==> src/rtl/spi_master_m3_if.sv <==
// Parallel-side handshake and serial SPI pins of the mode-3 master, grouped so the
// master and its host or bus model connect through one port.
interface spi_master_m3_if;
    logic        start;
    logic [15:0] tdata;
    logic        miso;
    logic        busy;
    logic        done;
    logic [15:0] rdata;
    logic        ss;
    logic        sck;
    logic        mosi;

    modport master (
        input  start, tdata, miso,
        output busy, done, rdata, ss, sck, mosi
    );

    modport slave (
        output start, tdata, miso,
        input  busy, done, rdata, ss, sck, mosi
    );
endinterface

==> src/rtl/spi_master_m3.sv <==
// 16-bit SPI mode-3 master (CPOL=1, CPHA=1): one word out on mosi and one word in
// from miso per accepted start. The sck half-period is CLK_DIV clk cycles.
module spi_master_m3 #(
    parameter int unsigned CLK_DIV = 4,
    parameter bit          MLB     = 1'b1
) (
    input  logic            clk,
    input  logic            rstb,
    spi_master_m3_if.master bus
);
    typedef enum logic [2:0] {IDLE, SETUP, LOW, HIGH, HOLD, GAP} state_t;

    localparam logic [7:0] DIV_LAST = 8'(CLK_DIV - 1);

    state_t      state, state_n;
    logic [7:0]  div, div_n;
    logic [4:0]  cnt, cnt_n;
    logic [15:0] tx, tx_n, rx, rx_n;
    logic [15:0] rdata_r, rdata_n;
    logic        sck_r, sck_n, mosi_r, mosi_n, ss_r, ss_n;
    logic        busy_r, busy_n, done_r, done_n;
    logic        tick;
    logic [15:0] tx_shift;

    function automatic logic first_bit(input logic [15:0] w);
        return MLB ? w[15] : w[0];
    endfunction

    // Received bits enter at the end opposite to the one transmitted first.
    function automatic logic [15:0] rx_insert(input logic [15:0] w, input logic b);
        return MLB ? {w[14:0], b} : {b, w[15:1]};
    endfunction

    assign tick     = (div == DIV_LAST);
    assign tx_shift = MLB ? {tx[14:0], 1'b1} : {1'b1, tx[15:1]};

    always_comb begin
        state_n = state;
        div_n   = tick ? 8'd0 : div + 8'd1;
        cnt_n   = cnt;
        tx_n    = tx;
        rx_n    = rx;
        rdata_n = rdata_r;
        sck_n   = sck_r;
        mosi_n  = mosi_r;
        ss_n    = ss_r;
        busy_n  = busy_r;
        done_n  = 1'b0;
        unique case (state)
            IDLE: begin
                div_n = 8'd0;
                if (bus.start) begin
                    state_n = SETUP;
                    tx_n    = bus.tdata;
                    rx_n    = 16'h0000;
                    cnt_n   = 5'd0;
                    ss_n    = 1'b0;
                    busy_n  = 1'b1;
                end
            end
            SETUP: begin
                if (tick) begin
                    state_n = LOW;
                    sck_n   = 1'b0;
                    mosi_n  = first_bit(tx);
                end
            end
            LOW: begin
                if (tick) begin
                    state_n = HIGH;
                    sck_n   = 1'b1;
                    rx_n    = rx_insert(rx, bus.miso);
                    cnt_n   = cnt + 5'd1;
                end
            end
            HIGH: begin
                if (tick) begin
                    if (cnt == 5'd16) begin
                        state_n = HOLD;
                    end else begin
                        state_n = LOW;
                        sck_n   = 1'b0;
                        tx_n    = tx_shift;
                        mosi_n  = first_bit(tx_shift);
                    end
                end
            end
            HOLD: begin
                if (tick) begin
                    state_n = GAP;
                    ss_n    = 1'b1;
                    mosi_n  = 1'b1;
                    rdata_n = rx;
                    done_n  = 1'b1;
                end
            end
            GAP: begin
                // Keeps ss high for at least one half-period between frames.
                if (tick) begin
                    state_n = IDLE;
                    busy_n  = 1'b0;
                end
            end
            default: state_n = IDLE;
        endcase
    end

    always_ff @(posedge clk or negedge rstb) begin
        if (!rstb) begin
            state   <= IDLE;
            div     <= 8'd0;
            cnt     <= 5'd0;
            tx      <= 16'h0000;
            rx      <= 16'h0000;
            rdata_r <= 16'h0000;
            sck_r   <= 1'b1;
            mosi_r  <= 1'b1;
            ss_r    <= 1'b1;
            busy_r  <= 1'b0;
            done_r  <= 1'b0;
        end else begin
            state   <= state_n;
            div     <= div_n;
            cnt     <= cnt_n;
            tx      <= tx_n;
            rx      <= rx_n;
            rdata_r <= rdata_n;
            sck_r   <= sck_n;
            mosi_r  <= mosi_n;
            ss_r    <= ss_n;
            busy_r  <= busy_n;
            done_r  <= done_n;
        end
    end

    assign bus.sck   = sck_r;
    assign bus.mosi  = mosi_r;
    assign bus.ss    = ss_r;
    assign bus.busy  = busy_r;
    assign bus.done  = done_r;
    assign bus.rdata = rdata_r;
endmodule

==> src/flat_wrapper.sv <==
// flat-port wrapper written by rule: the top's interface ports become plain ports
module spi_master_m3_flat 
#(
    parameter int unsigned CLK_DIV = 4,
    parameter bit          MLB     = 1'b1
)
  (clk, rstb, bus_start, bus_tdata, bus_miso, bus_busy, bus_done, bus_rdata, bus_ss, bus_sck, bus_mosi);
  spi_master_m3_if bus_i ();
  input  logic clk;
  input  logic rstb;
  input wire logic [$bits(bus_i.start)-1:0] bus_start;
  input wire logic [$bits(bus_i.tdata)-1:0] bus_tdata;
  input wire logic [$bits(bus_i.miso)-1:0] bus_miso;
  output wire logic [$bits(bus_i.busy)-1:0] bus_busy;
  output wire logic [$bits(bus_i.done)-1:0] bus_done;
  output wire logic [$bits(bus_i.rdata)-1:0] bus_rdata;
  output wire logic [$bits(bus_i.ss)-1:0] bus_ss;
  output wire logic [$bits(bus_i.sck)-1:0] bus_sck;
  output wire logic [$bits(bus_i.mosi)-1:0] bus_mosi;
  assign bus_i.start = bus_start;
  assign bus_i.tdata = bus_tdata;
  assign bus_i.miso = bus_miso;
  assign bus_busy = bus_i.busy;
  assign bus_done = bus_i.done;
  assign bus_rdata = bus_i.rdata;
  assign bus_ss = bus_i.ss;
  assign bus_sck = bus_i.sck;
  assign bus_mosi = bus_i.mosi;
  spi_master_m3 #(.CLK_DIV(CLK_DIV), .MLB(MLB)) u_core (.clk(clk), .rstb(rstb), .bus(bus_i));
endmodule
==> config.mk <==
export PLATFORM = asap7
export DESIGN_NAME = spi_master_m3_flat
export DESIGN_NICKNAME = d
export VERILOG_FILES = /design/src/rtl/spi_master_m3_if.sv /design/src/rtl/spi_master_m3.sv /design/src/flat_wrapper.sv
export SDC_FILE = /design/constraint.sdc
export NUM_CORES = 1
export LEC_CHECK = 0
export BUFFER_PORTS_ARGS = -buffer_cell BUFx4_ASAP7_75t_R
export CORE_MARGIN = 2.5
export CORE_UTILIZATION = 35
export CORNER = TC
export CTS_CLUSTER_SIZE = 12
export DETAILED_ROUTE_END_ITERATION = 12
export HOLD_SLACK_MARGIN = 5.0
export PLACE_DENSITY = 0.5
export SYNTH_ARGS = -nofsm -noshare
export SYNTH_HDL_FRONTEND = slang
export SYNTH_SLANG_ARGS = --single-unit
==> constraint.sdc <==
# times in ps, capacitances in fF
create_clock -name clk -period 630 [get_ports clk]
set_clock_uncertainty 20 [all_clocks]
set_input_delay 63 -clock clk [delete_from_list [all_inputs] [get_ports clk]]
set_output_delay 63 -clock clk [all_outputs]
set_load 5 [all_outputs]
==> results of run 1 <==
## registers in the layout, indices dropped and copies added (netlist names)
name,cells
u_core.rx,16
u_core.cnt,5
u_core.bus.busy,1
u_core.bus.ss,1
u_core.tx,16
u_core.bus.rdata,16
u_core.div,8
u_core.bus.sck,1
u_core.bus.done,1
u_core.state,3
u_core.bus.mosi,1
## cells in the mapped netlist (4+ instances only)
library cell and n:
AND2x2 12, AND3x1 24, AND4x1 4, AO21x1 9, AOI21x1 17, AOI221x1 13
BUFx2 5, BUFx3 8, DFFASRHQNx1 69, INVx1 34, NAND2x1 9, NOR2x1 16
OA211x2 6, OA21x2 4, OAI22x1 16, OR3x1 10
## cells by family after synthesis
family,after synthesis
buffers and inverters,54
DFF,69
and+or+nand+nor,88
other,1
xor gates and xnor gates,2
AOI/OAI and AO/OA,78
## layout make-up
| cell class | count | area (sq um) |
|---|---|---|
| Tap cell | 86 | 2.51 |
| Fill cell | 684 | 77.7 |
| Clock buffer | 12 | 1.34 |
| Tie cell | 69 | 3.02 |
| Inverter | 36 | 1.62 |
| Clock inverter | 3 | 0.248 |
| Timing Repair Buffer | 51 | 4.88 |
| Sequential cell | 69 | 26.2 |
| Multi-Input combinational cell | 168 | 19.8 |
## how the worst max path moves through the flow
stage	start	to	slack, ps	cells past startpoint
after global placement	u_core.state[2]	u_core.tx[1]	232	4
after global routing	u_core.state[2]	u_core.tx[1]	207	4
after floorplan	u_core.state[2]	u_core.bus.rdata[10]	337	6
final	u_core.state[2]	u_core.tx[1]	222	4
after detailed placement	u_core.state[2]	u_core.tx[1]	223	4
after CTS	u_core.state[2]	u_core.tx[1]	220	4
## stage by stage
stage               hold WS, ps  util (%)  cells  setup slack [ps]  power, mW
finish                     9.02      43.4    494               222      0.425
global route               5.01      43.4    494               207      0.444
CTS                        5.02      42.9    484               220      0.428
detailed placement         36.9      41.7    468               223      0.343
global placement           36.6      41.7    468               232      0.342
floorplan                  16.3         -    360               337      0.323
## layer usage
metal | GRT usage, % | wire length, um
M2 | 8.99 | 353
M3 | 7.81 | 462
M4 | 2.12 | 81
M5 | 1.43 | 36
M6 | 0 | 0
M7 | 0 | 0
## worst reg2reg max path: stages (launching register included)
cell,delay [ps]
DFFASRHQNx1,102
NAND3x1,75
OR2x2,73
OA31x2,77
AO221x1,43
## power groups by stage
stage	combinational [mW]	sequential [mW]	clock, mW
3_3_place_gp	0.137	0.205	0
6_report	0.138	0.201	0.0853
5_1_grt	0.147	0.205	0.0923
2_1_floorplan	0.129	0.194	0
4_1_cts	0.138	0.202	0.0880
3_5_place_dp	0.138	0.205	0
## repair_timing
item / in CTS / in global routing
hold buffers: 1 / 10
setup buffers: 0 / 0
hold endpoints to repair: 1 / 20
==> flow_metrics.env, run 1 <==
export IMPL_ir_drop_mv=2.04
export IMPL_min_delay_worst_endpoint="u_core.tx[5]"
export IMPL_worstSetupEndpointType="flip-flop"
export IMPL_postSynth_asyncResetShare_pct=100
export IMPL_yosys_cell_types_count=37
export IMPL_cellInternalPower_uw=263
export IMPL_worst_r2r_startpoint="u_core.state[2]"
export IMPL_num_io_pins=41
export IMPL_run_status="completed"
export IMPL_cts_inserted_buffers=9
export IMPL_worst_slew_pin_slew_ps=188
export IMPL_final_net_count=424
export IMPL_first_pass_iters=4
export IMPL_floorplan_initialDensity_pct=36.0
export IMPL_cp_start_kind="flip-flop"
export IMPL_maxSlewHeadroom_pct=41.2
export IMPL_synth_compound_area_share_pct=22.3
export IMPL_layout_drive_gt1_share_pct=25.2
export IMPL_final_period_minus_worst_setup_slack_ps=408
export IMPL_critPathKind="reg2reg"
export IMPL_drt_antenna_violating_nets=0
export IMPL_crit_chain="NAND3x1 > OR2x2 > OA31x2 > AO221x1"
export IMPL_diodes=0
export IMPL_mappedNetlistArea_sq_um=49.4
export IMPL_hold_class="in2reg"
export IMPL_crit_path_top_delay_cell="DFFASRHQNx1"
export IMPL_grt_first_pass_wirelength_um=1510
export IMPL_wl_per_cell_um=1.89
export IMPL_root_buffer="BUFx4"
export IMPL_max_clock_path_buffers=2
export IMPL_critPathTopFamily="simple AND/OR/NAND/NOR gates"
export IMPL_grt_total_usage_pct=4.15
export IMPL_netlist_area_leader_share_pct=53.0
export IMPL_synth_sequential_area_ratio_pct=53.0
export IMPL_max_stage_delay_ps=102
export IMPL_whs_path_depth=3
export IMPL_setup_tns_ps=0
export IMPL_synthCells=292
export IMPL_route_final_wire_length_um=934
export IMPL_portBuffers=40
export IMPL_tritoncts="done"
export IMPL_cts_sinks=69
export IMPL_grt_setup_unrepaired="false"
export IMPL_placed_cell_area_sq_um=57.2
export IMPL_power_per_cell_area_mw_per_mm2=7120
export IMPL_gr_total_overflow=0
export IMPL_main_combinational_cell_family_by_area_after_synthesis="compound AO/OA/AOI/OAI gates"
export IMPL_clkLatencyLatePin_ps=63
export IMPL_die_area_sq_um=285
export IMPL_largest_area_contributor_in_the_netlist="DFFASRHQNx1"
export IMPL_finalSetupViolCount=0
export IMPL_worst_ep_required_time_ps=655
export IMPL_std_cell_rows=43
export IMPL_clock_power_share_pct=20.1
export IMPL_synth_top_cells_by_area="DFFASRHQNx1, AOI221x1, OAI22x1, AND3x1, AOI21x1"
export IMPL_area_growth_synth_to_final_pct=20.7
export IMPL_drt_iter0_drc=66
export IMPL_fmax_mhz=2450
export IMPL_timing_max_transition_violations_final=0
export IMPL_r2r_end="u_core.tx[1]"
export IMPL_vias_per_cell=6.32
export IMPL_post_cts_resize_count=0
export IMPL_synth_warnings=1
export IMPL_crit_buf_inv=0
export IMPL_cts_htree_levels=3
export IMPL_final_cell_mix="DFFASRHQNx1, TIEHIx1, BUFx4"
export IMPL_power_sequential_fraction_pct=47.4
export IMPL_cellLeakagePower_nw=39.9
export IMPL_cap_violations=0
export IMPL_p_sw_share_pct=38.1
export IMPL_worst_hold_startpoint="bus_tdata[5]"
export IMPL_die_height_um=16.9
export IMPL_adder_cell_area_share_of_the_yosys_netlist_pct=0
export IMPL_vias=3124
export IMPL_switching_power_uw=162
export IMPL_place_gp_congestion=0.531
export IMPL_yosys_area_share_xor_xnor_pct=0.650
export IMPL_hold_violations=0
export IMPL_dp_hpwl_um=653
export IMPL_synth_main_ff_cell="DFFASRHQNx1"
export IMPL_core_region_area_sq_um=137
export IMPL_rr_worst_depth=4
export IMPL_critPathMaxFanout=18
export IMPL_grt_start_max_net_pins=70
export IMPL_r2r_slack_ps=222
export IMPL_synth_ff_latch_count=69
export IMPL_final_area_sq_um=59.6
export IMPL_p_comb_share_pct=32.5
export IMPL_synth_simple_gate_area_share_pct=17.2
export IMPL_synth_area_per_cell_sq_um=0.169
export IMPL_floorplan_die_width_um=16.9
export IMPL_final_min_period_over_clock_period_pct=64.8
export IMPL_via_count_of_the_first_global_routing_pass=2867
export IMPL_timing_critical_path_arrival_ps=433
export IMPL_worst_setup_hold_path_clk_slew_ps=22
export IMPL_post_route_drc_count=0
No activity file was read; power rests on OpenSTA's default activity.
==> run 2, diff against run 1 <==
==> constraint.sdc (replaced) <==
# times in ps, capacitances in fF
create_clock -name clk -period 414 [get_ports clk]
set_clock_uncertainty 20 [all_clocks]
set_input_delay 41.4 -clock clk [delete_from_list [all_inputs] [get_ports clk]]
set_output_delay 41.4 -clock clk [all_outputs]
set_load 5 [all_outputs]
==> run 2 against run 1 <==
Cell count is 6.3% higher. Largest cell class unchanged. Largest power group unchanged. Flip-flop and latch count is the same. Core utilization rose by 1.7 points.
==> flow_metrics.env, run 2 (synthesis results as in run 1) <==
export IMPL_gr_total_overflow=0
export IMPL_final_min_period_over_clock_period_pct=83.1
export IMPL_timing_critical_path_arrival_ps=370
export IMPL_clkLatencyLatePin_ps=64
export IMPL_ir_drop_mv=3.55
export IMPL_post_cts_resize_count=0
export IMPL_cp_start_kind="flip-flop"
export IMPL_drt_iter0_drc=37
export IMPL_core_region_area_sq_um=137
export IMPL_run_status="completed"
export IMPL_worst_r2r_startpoint="u_core.div[5]"
export IMPL_root_buffer="BUFx4"
export IMPL_route_final_wire_length_um=958
export IMPL_post_route_worst_setup_slack_ps=70.1
export IMPL_power_per_cell_area_mw_per_mm2=10500
export IMPL_cts_htree_levels=3
export IMPL_area_sequential_sq_um=26.2
export IMPL_crit_path_top_delay_cell="AND5x2"
export IMPL_worstSetupEndpointType="flip-flop"
export IMPL_worst_hold_startpoint="bus_tdata[0]"
export IMPL_critPathMaxFanout=32
export IMPL_first_pass_iters=3
export IMPL_post_route_drc_count=0
export IMPL_grt_start_max_net_pins=40
export IMPL_final_net_count=455
export IMPL_final_area_sq_um=62.0
export IMPL_worst_ep_required_time_ps=440
export IMPL_cts_inserted_buffers=9
export IMPL_cellLeakagePower_nw=42.9
export IMPL_multiInputGateArea_sq_um=19.8
export IMPL_tritoncts="done"
export IMPL_max_stage_delay_ps=80
export IMPL_fmax_mhz=2910
export IMPL_drt_antenna_violating_nets=0
export IMPL_vias=3253
export IMPL_fillCellCount=697
export IMPL_hold_class="in2reg"
export IMPL_grt_first_pass_wirelength_um=1550
export IMPL_wl_per_cell_um=1.82
export IMPL_dpl_worst_slack_ps=72.2
export IMPL_std_cell_rows=43
export IMPL_cap_violations=0
export IMPL_rr_worst_depth=4
export IMPL_critPathKind="reg2reg"
export IMPL_timing_max_transition_violations_final=0
export IMPL_placed_cell_area_sq_um=57.8
export IMPL_whs_path_depth=3
export IMPL_setup_tns_ps=0
export IMPL_die_height_um=16.9
export IMPL_timing_critical_path_from="u_core.div[5]"
export IMPL_num_io_pins=41
export IMPL_floorplan_initialDensity_pct=36.0
export IMPL_portBuffers=40
export IMPL_crit_chain="AND4x2 > AND3x4 > AND5x2 > OA31x2"
export IMPL_grt_setup_unrepaired="false"
export IMPL_place_gp_congestion=0.529
export IMPL_final_period_minus_worst_setup_slack_ps=344
export IMPL_area_growth_synth_to_final_pct=25.5
export IMPL_layout_drive_gt1_share_pct=30.5
export IMPL_final_cell_mix="DFFASRHQNx1, TIEHIx1, BUFx4"
export IMPL_vias_per_cell=6.20
export IMPL_maxSlewHeadroom_pct=45.0
export IMPL_hold_violations=0
export IMPL_worst_slew_pin_slew_ps=176
export IMPL_grt_total_usage_pct=4.28
export IMPL_finalSetupViolCount=0
export IMPL_max_clock_path_buffers=2
export IMPL_dp_hpwl_um=673
export IMPL_total_power_uw=650
export IMPL_via_count_of_the_first_global_routing_pass=3071
export IMPL_die_area_sq_um=285
export IMPL_floorplan_die_width_um=16.9
export IMPL_diodes=0
export IMPL_worst_setup_hold_path_clk_slew_ps=23
export IMPL_cts_sinks=69
==> run 2: cell count changes in the layout (fill, tap and decap cells not counted), sizes merged <==
| cell | delta |
|---|---|
| BUF | +29 |
| INV | +2 |
==> run 2: final cells by class <==
class | count | share of cell area, %
Sequential cell | 69 | 42.2
Timing Repair Buffer | 82 | 11.8
Clock buffer | 10 | 1.81
Tie cell | 69 | 4.87
Multi-Input combinational cell | 168 | 32.0
Tap cell | 86 | 4.05
Inverter | 36 | 2.61
Clock inverter | 5 | 0.682
==> run 2: metal layers <==
metal,wire [um],global-route usage (%)
M4,69,2.01
M3,463,8.15
M7,0,0
M5,39,1.53
M2,385,9.28
M6,0,0
==> run 2: stage by stage <==
step | utilization, % | std cells | hold WS (ps)
6_report | 45.1 | 525 | 10.6
5_1_grt | 45.1 | 525 | 8.10
4_1_cts | 45.1 | 525 | 8.65
3_5_place_dp | 42.1 | 474 | 37.0
3_3_place_gp | 42.1 | 474 | 36.7
2_1_floorplan | - | 360 | -5.27
==> run 2: critical path, delay by kind of cell, from the launching register on <==
kind	cells	cell delay [ps]
and+or+nand+nor	3	184
AOI/OAI and AO/OA	1	41
DFF	1	71
==> run 2: path summary, 6_finish.rpt <==
check	slack, ps	end
min	11	u_core.tx[0]
min reg2reg	36	u_core.rx[15]
min in group asynchronous	23	u_core.bus.mosi
max reg2reg	70	u_core.tx[0]
max in group asynchronous	275	u_core.div[1]
max	70	u_core.tx[0]
==> run 2: report_power, final <==
part	leakage (nW)	switching, mW	internal [mW]
clock	1.87	0.0733	0.0550
sequential	11.0	0.0640	0.242
combinational	30.0	0.114	0.102
==> run 2: what timing repair did <==
item | in CTS | in global routing
setup buffers | 0 | 0
endpoints found under the hold margin | 59 | 0
hold buffers | 36 | 0
